File: config.mk
export PLATFORM = ihp-sg13g2
export DESIGN_NAME = seq_mult_hs
export DESIGN_NICKNAME = d
export VERILOG_FILES = /design/src/rtl/seq_mult_pkg.sv /design/src/rtl/seq_mult_dp.sv /design/src/rtl/seq_mult_hs.sv
export SDC_FILE = /design/constraint.sdc
export NUM_CORES = 1
export LEC_CHECK = 0
export ABC_AREA = 0
export ABC_CLOCK_PERIOD_IN_PS = 3460
export BUFFER_PORTS_ARGS = -buffer_cell sg13g2_buf_4
export CELL_PAD_IN_SITES_DETAIL_PLACEMENT = 0
export CELL_PAD_IN_SITES_GLOBAL_PLACEMENT = 1
export CORE_UTILIZATION = 50
export DETAILED_ROUTE_END_ITERATION = 12
export GPL_TIMING_DRIVEN = 0
export HOLD_SLACK_MARGIN = 0.08
export MAX_ROUTING_LAYER = Metal4
export PLACE_DENSITY = 0.95
export SLEW_MARGIN = 10
export SYNTH_ARGS = -nofsm -noshare
export SYNTH_HDL_FRONTEND = slang
export SYNTH_HIERARCHICAL = 1
export SYNTH_SLANG_ARGS = --single-unit
File: constraint.sdc
create_clock -name clk -period 3.46 [get_ports clk]
set_input_delay 1.038 -clock clk [delete_from_list [all_inputs] [get_ports clk]]
set_output_delay 1.038 -clock clk [all_outputs]
set_load 0.1 [all_outputs]
File: src/rtl/seq_mult_pkg.sv
// Shared types and helpers for the serial shift-add multiplier.
//   state_e   : controller states
//   cnt_width : width of the CALC iteration counter for a given WIDTH_A
//   abs_val   : magnitude of a W-bit operand, two's-complement only when requested
package seq_mult_pkg;

  typedef enum logic [1:0] {
    ST_IDLE = 2'd0,
    ST_CALC = 2'd1,
    ST_FIX  = 2'd2,
    ST_DONE = 2'd3
  } state_e;

  // Operands are carried through abs_val in a 64-bit container.
  localparam int unsigned MAX_OP_W = 63;

  // Counter must be able to represent WIDTH_A iterations.
  function automatic int unsigned cnt_width(input int unsigned width_a);
    return $clog2(width_a + 32'd1);
  endfunction

  // Magnitude of the low 'width' bits of value. The most negative value maps to
  // 2^(width-1), which still fits in 'width' unsigned bits.
  function automatic logic [63:0] abs_val(input logic [63:0]   value,
                                          input int unsigned   width,
                                          input logic          signed_en);
    logic [63:0] mask;
    logic [63:0] neg;
    logic        msb;
    mask = (64'd1 << width) - 64'd1;
    neg  = (~value + 64'd1) & mask;
    msb  = value[6'(width - 32'd1)];
    if (signed_en && msb) begin
      return neg;
    end
    return value & mask;
  endfunction

endpackage

File: src/rtl/seq_mult_dp.sv
// Datapath of the serial multiplier: product register P, conditional add/shift
// and the final conditional negate into the registered result.
//   clk, rst_n : clock, async active-low reset
//   clr        : synchronous abort, clears the accumulator (result is kept)
//   load       : start a transaction with mag_a/mag_b/sign_in
//   step       : one shift-add iteration
//   fix        : write the signed/unsigned product into yout
//   mag_a      : multiplier magnitude, mag_b : multiplicand magnitude
//   sign_in    : result must be negated
//   yout       : registered product
module seq_mult_dp
  import seq_mult_pkg::*;
#(
  parameter int unsigned WIDTH_A = 16,
  parameter int unsigned WIDTH_B = 16
) (
  input  logic                       clk,
  input  logic                       rst_n,
  input  logic                       clr,
  input  logic                       load,
  input  logic                       step,
  input  logic                       fix,
  input  logic [WIDTH_A-1:0]         mag_a,
  input  logic [WIDTH_B-1:0]         mag_b,
  input  logic                       sign_in,
  output logic [WIDTH_A+WIDTH_B-1:0] yout
);

  localparam int unsigned P_W  = WIDTH_A + WIDTH_B + 1;
  localparam int unsigned Y_W  = WIDTH_A + WIDTH_B;
  localparam int unsigned UP_W = WIDTH_B + 1;

  logic [P_W-1:0]     r_p;
  logic [WIDTH_B-1:0] r_mag_b;
  logic               r_sign;
  logic [Y_W-1:0]     r_yout;

  logic [UP_W-1:0]    w_sum;
  logic [UP_W-1:0]    w_upper;
  logic [P_W-1:0]     w_p_nxt;
  logic [Y_W-1:0]     w_y_mag;
  logic [Y_W-1:0]     w_y;

  // Upper WIDTH_B+1 bits never overflow: partial sum < 2^(WIDTH_B+1).
  assign w_sum   = r_p[P_W-1:WIDTH_A] + {1'b0, r_mag_b};
  assign w_upper = r_p[0] ? w_sum : r_p[P_W-1:WIDTH_A];
  assign w_p_nxt = {1'b0, w_upper, r_p[WIDTH_A-1:1]};

  assign w_y_mag = r_p[Y_W-1:0];
  assign w_y     = r_sign ? (~w_y_mag + Y_W'(1)) : w_y_mag;

  // Accumulator and per-transaction operands.
  always_ff @(posedge clk or negedge rst_n) begin
    if (!rst_n) begin
      r_p     <= '0;
      r_mag_b <= '0;
      r_sign  <= 1'b0;
    end else if (clr) begin
      r_p     <= '0;
      r_mag_b <= '0;
      r_sign  <= 1'b0;
    end else if (load) begin
      r_p     <= {UP_W'(0), mag_a};
      r_mag_b <= mag_b;
      r_sign  <= sign_in;
    end else if (step) begin
      r_p     <= w_p_nxt;
    end
  end

  // Result register survives clr and handoff; only reset clears it.
  always_ff @(posedge clk or negedge rst_n) begin
    if (!rst_n) begin
      r_yout <= '0;
    end else if (fix && !clr) begin
      r_yout <= w_y;
    end
  end

  assign yout = r_yout;

endmodule

File: src/rtl/seq_mult_hs.sv
// Area-optimised serial shift-add multiplier with valid/ready handshakes.
// One multiplier bit per clock; signed or unsigned selected per transaction.
//   clk, rst_n          : clock, async active-low reset
//   clr                 : synchronous abort back to IDLE
//   in_valid/in_ready   : operand handshake (in_ready only in IDLE)
//   in_signed, ain, bin : mode and operands, sampled at accept
//   out_valid/out_ready : result handshake
//   yout                : registered product
//   busy                : high in CALC or FIX
module seq_mult_hs
  import seq_mult_pkg::*;
#(
  parameter int unsigned WIDTH_A = 16,
  parameter int unsigned WIDTH_B = 16
) (
  input  logic                       clk,
  input  logic                       rst_n,
  input  logic                       clr,
  input  logic                       in_valid,
  output logic                       in_ready,
  input  logic                       in_signed,
  input  logic [WIDTH_A-1:0]         ain,
  input  logic [WIDTH_B-1:0]         bin,
  output logic                       out_valid,
  input  logic                       out_ready,
  output logic [WIDTH_A+WIDTH_B-1:0] yout,
  output logic                       busy
);

  localparam int unsigned CNT_W = cnt_width(WIDTH_A);

  state_e             r_state;
  state_e             w_state_nxt;
  logic [CNT_W-1:0]   r_cnt;
  logic               r_in_ready;
  logic               r_out_valid;
  logic               r_busy;

  logic               w_accept;
  logic               w_last;
  logic               w_load;
  logic               w_step;
  logic               w_fix;
  logic [WIDTH_A-1:0] w_mag_a;
  logic [WIDTH_B-1:0] w_mag_b;
  logic               w_sign;

  // clr wins over a same-cycle accept.
  assign w_accept = in_valid && r_in_ready && !clr;
  assign w_last   = (r_cnt == CNT_W'(WIDTH_A - 32'd1));

  assign w_mag_a = WIDTH_A'(abs_val(64'(ain), WIDTH_A, in_signed));
  assign w_mag_b = WIDTH_B'(abs_val(64'(bin), WIDTH_B, in_signed));
  assign w_sign  = in_signed & (ain[WIDTH_A-1] ^ bin[WIDTH_B-1]);

  // State register.
  always_ff @(posedge clk or negedge rst_n) begin
    if (!rst_n) begin
      r_state <= ST_IDLE;
    end else begin
      r_state <= w_state_nxt;
    end
  end

  // Next-state logic.
  always_comb begin
    w_state_nxt = r_state;
    unique case (r_state)
      ST_IDLE: if (w_accept) w_state_nxt = ST_CALC;
      ST_CALC: if (w_last)   w_state_nxt = ST_FIX;
      ST_FIX:                w_state_nxt = ST_DONE;
      ST_DONE: if (out_ready) w_state_nxt = ST_IDLE;
      default:               w_state_nxt = ST_IDLE;
    endcase
    if (clr) begin
      w_state_nxt = ST_IDLE;
    end
  end

  // Datapath strobes.
  always_comb begin
    w_load = 1'b0;
    w_step = 1'b0;
    w_fix  = 1'b0;
    if (!clr) begin
      unique case (r_state)
        ST_IDLE: w_load = w_accept;
        ST_CALC: w_step = 1'b1;
        ST_FIX:  w_fix  = 1'b1;
        default: ;
      endcase
    end
  end

  // Handshake/status outputs are registered from the next state so they
  // line up with the state they describe.
  always_ff @(posedge clk or negedge rst_n) begin
    if (!rst_n) begin
      r_in_ready  <= 1'b1;
      r_out_valid <= 1'b0;
      r_busy      <= 1'b0;
    end else begin
      r_in_ready  <= (w_state_nxt == ST_IDLE);
      r_out_valid <= (w_state_nxt == ST_DONE);
      r_busy      <= (w_state_nxt == ST_CALC) || (w_state_nxt == ST_FIX);
    end
  end

  // Iteration counter: cleared at accept, counts CALC cycles.
  always_ff @(posedge clk or negedge rst_n) begin
    if (!rst_n) begin
      r_cnt <= '0;
    end else if (clr || w_load) begin
      r_cnt <= '0;
    end else if (w_step) begin
      r_cnt <= r_cnt + CNT_W'(1);
    end
  end

  seq_mult_dp #(
    .WIDTH_A (WIDTH_A),
    .WIDTH_B (WIDTH_B)
  ) u_dp (
    .clk     (clk),
    .rst_n   (rst_n),
    .clr     (clr),
    .load    (w_load),
    .step    (w_step),
    .fix     (w_fix),
    .mag_a   (w_mag_a),
    .mag_b   (w_mag_b),
    .sign_in (w_sign),
    .yout    (yout)
  );

  assign in_ready  = r_in_ready;
  assign out_valid = r_out_valid;
  assign busy      = r_busy;

endmodule

==> results.md, run 1 <==
Outcome:
- The run finished, with violations left.
- The checks that failed: max-fanout violations.

Cells and area:
- The area growth from synthesis to layout is 20.4%.
- The ratio of cells with drive above 1 in the final layout is 0.128.
- The finished layout holds 899 standard cells, fillers aside.
- The number of antenna diodes in the final layout is 0.
- After routing the design area is 0.0130 mm2.
- The final layout contains 934 nets.
- The final-layout fill cell count is 1100.

Critical path:
- The total buffers and inverters traversed by the critical path is 6.
- The worst setup path is captured at a flip-flop.
- The cell that appears most often on the critical path is sg13g2_buf_1.
- Data arrives at the worst endpoint at 2470 ps.
- The kind of cell with the highest combined delay along the critical path is buffers and inverters.
- The largest incremental delay on the critical path is 210 ps.
- The slack of the worst reg-to-reg path is 1480 ps.
- The startpoint kind of the worst setup timing path is a primary input.
- Data on the critical path is required at its endpoint by 3600 ps.
- On the critical path, the stage with the largest delay is an instance of sg13g2_buf_1.
- The launch instance of the worst register-to-register path is r_state[1].
- The number of cells on the worst reg-to-reg path is 12.
- The capturing point of the worst reg2reg path is u_dp/r_sign.
- The type of the worst setup path is primary input to flip-flop.
- Of all nets on the critical path, the largest fanout is 8.
- Traced cell by cell, the critical path runs through buf_4, nand2b_1, nor2b_1, nor2b_1, buf_1, buf_1, buf_1, buf_1, buf_1, nand2_1, a21oi_1.

Floorplan:
- The die span in y is 182 um.
- The area of the die is 0.0330 mm2.
- The core box area is 0.0210 mm2.
- In this run the core area contains 38 standard-cell rows.
- The die extent in x is 182 um.
- The I/O pin count is 73.
- The starting density of the core is 0.512.
- The number of well-tap cells placed is 0.

Worst hold path:
- The class of the tightest hold or removal check is flip-flop to flip-flop.
- The cell depth of the worst hold path is 2.
- The path with the worst hold slack has its endpoint at u_dp/yout[26].
- In this run the most critical hold path is launched from u_dp/yout[26].

STA:
- In the finished design, the share of the clock period the worst path needs comes to 0.672.
- The final number of max-transition violations is 0.
- Timing would allow up to 430 MHz.
- Headroom to the max-slew limit came out at 0.806.
- Counting I/O delays and the setup requirement, the final critical path takes 2330 ps.
- Between clock sinks in the finished design, the worst skew comes to 4.85 ps.
- The setup total negative slack is 0 ps.
- The measured slew at the worst slew-check pin is 487 ps.
- Setup repair after global routing left no endpoint under its margin.
- Setup violations remaining at the end of the flow were counted as 0.
- The total count of hold-check failures in the final report came to 0.
- The max-fanout violation count came to 1.

Route:
- In this run the remaining antenna-violating nets after routing total 0.
- The number of iterations in the first detailed-routing pass is 5.
- Wires add up to 22.2 mm.
- After detailed routing, the number of remaining DRC violations is 0.
- The wire length per cell is 24.6 um.
- The detailed router put a total of 11.4 mm of wire on Metal2.
- The detailed router finished its first iteration with 383 violations.
- The detail-routed via count per cell is 6.28.
- The length of routed Metal3 wiring is 9.78 mm.
- The highest metal layer with signal wires is Metal4.
- The amount of wire on Metal4 after detailed routing is 969 um.
- The overall via count from detail_route is 5648.

Yosys:
- The share of Yosys cell area claimed by the top area cell type is 0.414.
- Of the synthesized area, sequential elements account for 0.414.
- Counting every net in the synthesized netlist gives 791.
- The Yosys step of the flow raised 4 warnings.
- The most frequently used flop master after synthesis is sg13g2_dfrbpq_1.
- The largest area contributor in the netlist is sg13g2_dfrbpq_1.
- The synthesized area per cell is 14.3 um2.
- In this run, synthesis produced a sequential element count of 91.
- The post-synthesis cell type count is 32.
- In the post-synthesis netlist, the cell with the most instances is sg13g2_nand2_1.
- By area the synthesized netlist is led by sg13g2_dfrbpq_1 41%, sg13g2_nand2_1 7.9%, sg13g2_o21ai_1 7.8%.
- After synthesis, the most frequently instantiated cells are 117 x sg13g2_nand2_1, 92 x sg13g2_o21ai_1, 91 x sg13g2_dfrbpq_1.
- The gate count of the mapped netlist is 753.
- After synthesis the cells add up to 0.0108 mm2.

Clocking:
- The longest clock path from root to sink contains 2 buffers.
- The maximum level of the CTS H-tree is 4.
- CTS placed an instance of sg13g2_buf_8 at the clock tree root.
- The worst-skew pair later-pin latency is 300 ps.
- For this design, the sink count on the clock tree is 91.
- TritonCTS built the clock tree.
- The post-CTS setup repair buffer count is 0.
- Hold repair after CTS inserted 0 buffers.
- TritonCTS created 17 clock buffers.
- Once the clock tree was built, the resizer swapped 0 gates to a different size.
- Clock-pin slew was measured on the worst setup and hold paths at 30 ps.

Placement:
- At the end of routability-driven placement, the weighted congestion stood at 0.649.
- Summing all placed instances gives a cell area of 0.0122 mm2.
- The HPWL after detailed placement is 17.7 mm.
- The total placed cells including tap cells is 877.
- The count of input and output buffers is 72.

Pwr:
- The total design power is 2.69 mW.
- The power density normalized to cell area is 208 mW/mm2.
- IR analysis of the VDD net gives a maximum drop of 4.98 mV.
- The leakage component of the power is 589 nW.

Global route:
- The initial antenna violation count is 0.
- The via count of the first global-routing pass is 5616.
- The pin count of the biggest net entering global routing is 17.
- After global routing the overflow that remains totals 0.
- The global-route usage over all layers is 0.128.
- The first global-routing pass estimated 36.1 mm of wire.

Run:
- The max capacitance violation total is 0.
## routing by layer
layer,global-route usage,vias to the layer above
Metal1,-,2871
Metal2,0.234,2571
Metal3,0.144,206
Metal4,0.00177,0
Metal5,-,-
## where the power goes
group | total [mW] | switching, mW | internal, mW
logic | 0.207 | 0.117 | 0.0904
clock network | 1.02 | 0.320 | 0.695
registers | 1.47 | 0.0152 | 1.45
total | 2.69 | 0.452 | 2.24
## flip-flops by register name, indices dropped and copies added (netlist names)
| signal | cells |
|---|---|
| u_dp/r_p | 32 |
| u_dp/yout | 32 |
| u_dp/r_mag_b | 16 |
| r_cnt | 5 |
| r_state | 2 |
| busy | 1 |
| in_ready | 1 |
| out_valid | 1 |
| u_dp/r_sign | 1 |
## final cells by class
cell class,instances,area (um2),area share
Buffer,61,541,0.0417
Clock buffer,17,749,0.0578
Clock inverter,5,27.2,0.00210
Inverter,16,87.1,0.00672
Multi-Input combinational cell,585,5670,0.438
Sequential cell,91,4460,0.344
Timing Repair Buffer,124,1420,0.110
## worst max-delay path by stage
stage	startpoint	end	cells past startpoint	slack, ps
2_1_floorplan	in_valid	u_dp/r_p[23]	8	1460
3_3_place_gp	in_valid	u_dp/r_sign	9	1110
3_5_place_dp	in_valid	u_dp/r_sign	11	890
4_1_cts	in_valid	u_dp/r_sign	11	1180
5_1_grt	in_valid	u_dp/r_sign	11	1020
6_report	in_valid	u_dp/r_sign	11	1130
## cells by family (layout without fill, tap and decap cells)
group                  count (synthesis)  in the layout  synth area share
XOR/XNOR                              88             88             0.119
flip-flops                            91             91             0.414
AO/OA/AOI/OAI                        182            182             0.161
buffers and inverters                 77            223            0.0584
AND/OR/NAND/NOR                      315            315             0.248
## stage by stage
stage / hold WS (ps) / util / setup WS (ps)
after CTS: 287 / 0.616 / 1180
after global placement: 275 / 0.561 / 1110
after floorplan: 294 / - / 1460
after global routing: 295 / 0.616 / 1020
final: 281 / 0.616 / 1130
after detailed placement: 279 / 0.579 / 886
## cell usage in the layout (no fill, tap or decap), drive strengths merged, types with 6 or more instances in the layout
cell / synthesis / final
a21o: 6 / 6
a21oi: 73 / 73
a22oi: 6 / 6
and2: 12 / 12
buf: 61 / 202
dfrbpq: 91 / 91
inv: 16 / 21
nand2: 119 / 119
nand2b: 43 / 43
nand3: 18 / 18
nand4: 8 / 8
nor2: 55 / 55
nor2b: 9 / 9
nor3: 15 / 15
nor4: 8 / 8
o21ai: 92 / 92
or2: 19 / 19
xnor2: 55 / 55
xor2: 33 / 33
## tightest hold or removal path, delay by kind of cell (launching register included)
kind / cells / cell delay (ps)
compound gates: 1 / 40
flops: 1 / 180
simple gates: 1 / 40
Power figures use the tool's default switching activity.
==> run 2, diff against run 1 <==
- ABC_CLOCK_PERIOD_IN_PS: 3460 -> 2100
- CORE_UTILIZATION: 50 -> 42
- PLACE_DENSITY: 0.95 -> 0.9
- clock period: 3.46 -> 2.1 ns (I/O delays scaled with it)
==> results.md, run 2 (same netlist as run 1, synthesis figures left out) <==
Critical path:
- Setup slack on the worst reg-to-reg path comes out at 280 ps.
- STA classifies the critical path endpoint as a flip-flop.
- The startpoint kind of the worst setup timing path is a primary input.
- Among the stages of the critical path, the cell type that occurs most often is sg13g2_buf_1.
- The cell class contributing the biggest share of worst-path delay is buffers and inverters.
- The number of cells on the worst reg-to-reg path is 11.
- The capturing point of the worst reg2reg path is u_dp/r_p[30].
- The largest single stage delay on the critical path is 210 ps.
- The required time at the endpoint of the critical path is 2260 ps.
- The launch instance of the worst register-to-register path is u_dp/r_p[16].
- For the worst setup path, the data arrival time is 2050 ps.
- Walking the worst path, the cells encountered are buf_4, buf_1, buf_1, buf_1, nand2b_1, buf_1, buf_1, buf_1, buf_1, nand2_1, o21ai_1.
- The slowest library cell on the worst path is sg13g2_buf_1.
- The total buffers and inverters traversed by the critical path is 8.
- By startpoint and endpoint, the worst setup path is classified as primary input to flip-flop.
- The maximum fanout encountered on the critical timing path is 8.

Global route:
- For this run, the total global-route usage over all layers was measured as 0.105.
- The first global-routing pass estimated 34.0 mm of wire.
- Entering global routing, the biggest net connects 17 pins.
- The initial antenna violation count is 0.
- The via count of the first global-routing pass is 5553.
- Summed over all layers, the global routing overflow is 0.

Clocking:
- In this run the post-CTS setup repair buffer count came out at 0.
- The number of gates given a new drive strength after cts is 0.
- In this run, post-CTS hold repair placed 0 buffers.
- In this run the clock root is driven by a sg13g2_buf_8.
- In this run the deepest clock path goes through 2 buffers.
- The clock drives 91 sinks.
- The maximum level of the CTS H-tree is 4.
- Buffers inserted during clock tree synthesis total 17.
- The clock tree from TritonCTS is built.
- After clock tree synthesis, the clock-pin slew on the worst setup and hold paths is 30 ps.
- The worst-skew pair later-pin latency is 300 ps.

Pwr:
- The power density normalized to cell area is 341 mW/mm2.
- VDD sags by at most 7.18 mV.
- In this run the static leakage power is 804 nW.
- The fraction of power consumed by the clock network is 0.378.
- For this design the total switching power over the nets is 738 uW.
- The switching fraction of total power is 0.167.
- Of the total power, combinational logic draws 0.076.
- The internal portion of the total power is 3.69 mW.
- Of the total power, registers draw 0.546.

Floorplan:
- After floorplanning, the core was sized to cover 0.0247 mm2.
- The I/O pin count is 73.
- The number of well-tap cells placed is 0.
- The number of placement rows is 41.
- The die span in y is 195 um.
- The die extent in x is 195 um.
- The initial utilization of the core area, before any placement, comes to 0.436.
- The floorplan step defined a die boundary enclosing 0.0380 mm2.

Run:
- The max capacitance violation total is 0.

STA:
- The smallest clock period supported by the final layout is computed as 1880 ps.
- Setup total negative slack on the finished layout was measured at 0 ps.
- The final number of max-transition violations is 0.
- Setup repair after global routing left no endpoint under its margin.
- The max-fanout violation count is 1.
- The fraction of the cycle the final worst path needs is 0.897.
- Clock skew on the completed layout was measured at 6.60 ps.
- The number of setup violations in the final report is 0.
- The worst slew slack as a fraction of its limit is 0.815.
- Static timing analysis puts the maximum clock frequency at 531 MHz.
- The measured slew at the worst slew-check pin is 463 ps.
- The total count of hold-check failures in the final report was 0.

Placement:
- In this run, placement finished with an instance count of 878.
- The global placer's final weighted congestion is 0.643.
- The estimated wirelength of the detail-placed design is 16.7 mm.
- The count of buffers added on input and output ports is 72.

Worst hold path:
- The cell depth of the worst hold path is 2.
- For hold timing, the worst endpoint is u_dp/yout[30].
- The worst min-delay path startpoint is u_dp/yout[30].
- The min-delay analysis places its worst path in the category flip-flop to flip-flop.

Cells and area:
- The layout overhead on the synthesized area is 20.5%.
- In the layout the commonest cells are 117 x sg13g2_nand2_1, 100 x sg13g2_buf_1, 92 x sg13g2_o21ai_1.
- The antenna diode count is 0.
- Leaving out fill and tap cells, the most frequent cell in the layout is sg13g2_nand2_1.
- For this run, the number of standard cells in the final layout without fillers is 900.
- The share of the core filled with cells is 0.525.
- The net count reported at finish is 935.
- Of the cells placed in the final design, the portion with a size suffix greater than 1 is 0.130.

Outcome:
- The checks that failed: max-fanout violations.
- The run finished, with violations left.

Route:
- The remaining antenna violation count is 0.
- For this block, the initial DRC count from the detailed router was 182.
- Using the TritonRoute via totals, the vias-per-cell ratio works out to 5.86.
- The overall via count from detail_route is 5273.
- The detailed-route wire length is 21.0 mm.
- The wire length per cell is 23.4 um.
- The first TritonRoute pass finished after 4 iterations.
- After detailed routing, the number of remaining DRC violations is 0.
==> run 2: cell types whose count changed in the layout (fill, tap and decap cells not counted) <==
cell,delta
sg13g2_buf_2,+2
sg13g2_buf_1,-1
==> run 2: layout make-up <==
type / instances / area (um2)
fill: 1454 / 11700
clock buffer: 17 / 749
clock inverter: 5 / 27.2
inverter: 16 / 87.1
timing repair buffer: 125 / 1430
sequential: 91 / 4460
buffer: 61 / 541
multi-input combinational: 585 / 5670
==> run 2: worst max-delay path by stage <==
stage / start / cells past startpoint / slack (ps) / end
after floorplan: in_valid / 8 / 510 / u_dp/r_p[23]
after CTS: r_state[1] / 12 / 130 / u_dp/r_sign
after detailed placement: in_valid / 11 / -110 / u_dp/r_sign
final: clr / 11 / 220 / u_dp/yout[28]
after global routing: clr / 11 / 60 / u_dp/yout[28]
after global placement: in_valid / 9 / 70 / u_dp/r_sign
==> run 2: metal layers <==
metal | part of all wire | wire [um] | GRT usage
Metal5 | 0 | 0 | -
Metal4 | 0.022 | 456 | 0
Metal3 | 0.51 | 10700 | 0.136
Metal2 | 0.47 | 9840 | 0.169
==> run 2: worst reg2reg max path, stage by stage, from the launching register on <==
cell and delay (ps):
sg13g2_dfrbpq_1 210, sg13g2_buf_16 90, sg13g2_nand2_2 60, sg13g2_o21ai_1 200, sg13g2_a221oi_1 190, sg13g2_o21ai_1 180, sg13g2_a22oi_1 180, sg13g2_nor3_2 170
sg13g2_a21oi_2 90, sg13g2_a21oi_2 110, sg13g2_nand4_1 130, sg13g2_nand4_1 70
==> run 2: per-stage QoR <==
step           cell area, um2  setup WS [ps]  total power, mW  hold WS, ps
6_report                13000            217             4.43          284
3_3_place_gp            11800           72.0             2.75          277
5_1_grt                 13000           63.4             4.56          300
2_1_floorplan           10800            510             2.63          294
4_1_cts                 13000            134             4.45          287
3_5_place_dp            12200           -107             2.77          279
==> run 2: power groups by stage <==
stage | Clock, mW | Combinational [mW] | Sequential, mW
2_1_floorplan | 0 | 0.191 | 2.44
3_3_place_gp | 0 | 0.312 | 2.44
3_5_place_dp | 0 | 0.335 | 2.44
4_1_cts | 1.70 | 0.338 | 2.42
5_1_grt | 1.77 | 0.374 | 2.42
6_report | 1.68 | 0.336 | 2.42
==> run 3, diff against run 2 <==
- CORE_UTILIZATION: 42 -> 35
- PLACE_DENSITY: 0.9 -> 0.79
==> results.md, run 3 (same netlist as run 1, synthesis figures left out) <==
Clocking:
- After clock tree synthesis, the clock-pin slew on the worst setup and hold paths is 30 ps.
- The root buffer selected by CTS is sg13g2_buf_8.
- The worst-skew pair later-pin latency is 300 ps.
- TritonCTS built the clock tree.
- The number of buffers on the longest clock path is 2.
- In this run, CTS created clock tree buffers numbering 17.
- The clock drives 91 sinks.
- Buffers inserted to repair hold after CTS numbered 0.
- The H-tree was split into 4 levels.

Worst hold path:
- The class of the tightest hold or removal check is flip-flop to flip-flop.
- The worst min-delay path startpoint is u_dp/yout[5].
- The path with the worst hold slack has its endpoint at u_dp/yout[5].
- Along the worst hold path, the cell count comes to 2.

Critical path:
- The startpoint identified for the worst register-to-register timing path is u_dp/r_p[16].
- The startpoint kind of the worst setup timing path is a flip-flop.
- The slack of the worst reg-to-reg path is 230 ps.
- The category of the worst setup path capture point is a flip-flop.
- The required time at the endpoint of the critical path is 2250 ps.
- Of all nets on the critical path, the largest fanout is 6.
- The type of the worst setup path is flip-flop to flip-flop.
- The critical path data arrival time is 2020 ps.
- The capturing point of the worst reg2reg path is u_dp/r_p[30].
- For the worst flop-to-flop path, the logic depth is 11.

Placement:
- The cell area after placement is 0.0122 mm2.
- The count of input and output buffers is 72.
- The global placer's final weighted congestion is 0.631.
- The HPWL after detailed placement is 17.3 mm.
- After detailed placement, the design holds a cell count of 877.

STA:
- Setup repair after global routing left no endpoint under its margin.
- Final hold analysis gives a worst-case slack of 284 ps.
- In the finished design, the share of the clock period the worst path needs comes to 0.890.
- The measured slew at the worst slew-check pin is 440 ps.
- The smallest clock period supported by the final layout is computed as 1870 ps.
- For this run, the top clock speed supported by timing is 535 MHz.
- The final worst clock skew is 9.15 ps.
- The max-fanout violation count is 1.
- The total count of hold-check failures in the final report is 0.
- The number of setup violations in the final report is 0.
- Headroom to the max-slew limit came out at 0.824.
- The final number of max-transition violations came to 0.
- Setup total negative slack on the finished layout was measured at 0 ps.

Cells and area:
- The layout overhead on the synthesized area is 20.5%.
- Once layout is complete, the utilization of the core stands at 0.427.
- In the layout the commonest cells are 117 x sg13g2_nand2_1, 100 x sg13g2_buf_1, 92 x sg13g2_o21ai_1.
- The number of antenna diodes in the final layout is 0.
- The finished cells cover 0.0130 mm2.
- The net count reported at finish is 934.
- The most frequent standard cell in the layout excluding fill and tap cells is sg13g2_nand2_1.
- Once layout is complete, the cells apart from fillers number 899.
- The ratio of cells with drive above 1 in the final layout is 0.129.
- Counting the fill cells in the layout gives 1920.

Global route:
- The first global-routing pass estimated 34.3 mm of wire.
- The global-route usage over all layers is 0.0923.
- In the global route stage, Metal2 resource usage came out at 0.145.
- The Metal4 capacity usage during global routing is 0.000602.
- Summed over all layers, the global routing overflow is 0.
- The Metal3 global-route usage is 0.122.
- Entering global routing, the biggest net connects 17 pins.
- The via count of the first global-routing pass is 5567.
- The initial antenna violation count is 0.
- The highest-utilization routing layer at the global route stage is Metal2.

Route:
- After detailed routing, the number of remaining DRC violations is 0.
- The detail-routed via count per cell is 5.86.
- The routed design has 21.5 mm of wire.
- The wire length per cell is 23.9 um.
- The number of iterations in the first detailed-routing pass is 4.
- The remaining antenna violation count is 0.
- Across all layers, the routed design uses 5270 vias.
- After the first detailed-routing iteration, the DRC count stood at 286.

Floorplan:
- The die covers 0.0442 mm2.
- The die extent in x is 210 um.
- Tap insertion was completed with 0 tapcells.
- The die span in y is 210 um.
- The I/O pin count is 73.
- The number of placement rows is 46.
- The core box area is 0.0304 mm2.
- The initial utilization of the core area, before any placement, comes to 0.354.

Pwr:
- The peak supply drop is 6.59 mV.
- The analysis attributes to cell leakage a power of 1160 nW.
- The power density normalized to cell area is 342 mW/mm2.

Outcome:
- The run finished, with violations left.
- The final reports fail on max-fanout violations.

Run:
- The max capacitance violation total is 0.
[run 3: critical path, stage by stage (launching register included)]
cell	delay, ps
sg13g2_dfrbpq_1	210
sg13g2_buf_16	90
sg13g2_nand2_2	60
sg13g2_o21ai_1	230
sg13g2_a221oi_1	200
sg13g2_o21ai_1	180
sg13g2_a22oi_1	180
sg13g2_nor3_2	160
sg13g2_a21oi_2	90
sg13g2_a21oi_2	120
sg13g2_a21o_1	100
sg13g2_nand4_1	100
[run 3: what timing repair did]
action                                  in CTS  in global routing
endpoints found under the setup margin       0                  1
setup buffers                                0                  0
gates resized for setup                      0                  1
[run 3: how the worst max path moves through the flow]
stage                 start      endpoint  slack, ps  cells after the start
2_1_floorplan      in_valid  u_dp/r_p[23]        510                      8
3_3_place_gp       in_valid   u_dp/r_sign         80                      9
3_5_place_dp       in_valid   u_dp/r_sign        -90                     11
4_1_cts          r_state[1]   u_dp/r_sign        160                     12
5_1_grt        u_dp/r_p[16]  u_dp/r_p[30]         50                     11
6_report       u_dp/r_p[16]  u_dp/r_p[30]        230                     11
[run 3: cell type report]
cell class	instances	area (um2)	area share
Sequential cell	91	4460	0.344
Multi-Input combinational cell	585	5670	0.438
Timing Repair Buffer	124	1420	0.110
Inverter	16	87.1	0.00672
Clock buffer	17	749	0.0578
Clock inverter	5	27.2	0.00210
Buffer	61	541	0.0417
[run 3: power by group]
group | switching (mW) | total, mW | internal, mW
logic | 0.184 | 0.334 | 0.149
clock network | 0.530 | 1.68 | 1.15
registers | 0.0251 | 2.42 | 2.39
total | 0.740 | 4.43 | 3.69
[run 3: stage by stage]
stage | total power, mW | worst slack, ps
floorplan | 2.63 | 510
global placement | 2.75 | 78.2
detailed placement | 2.77 | -93.8
CTS | 4.46 | 164
global route | 4.57 | 47.5
finish | 4.43 | 230
[run 3: per-layer routing]
metal	part of all wire	wire length (um)
Metal2	0.46	9950
Metal3	0.52	11100
Metal4	0.023	489
Metal5	0	0
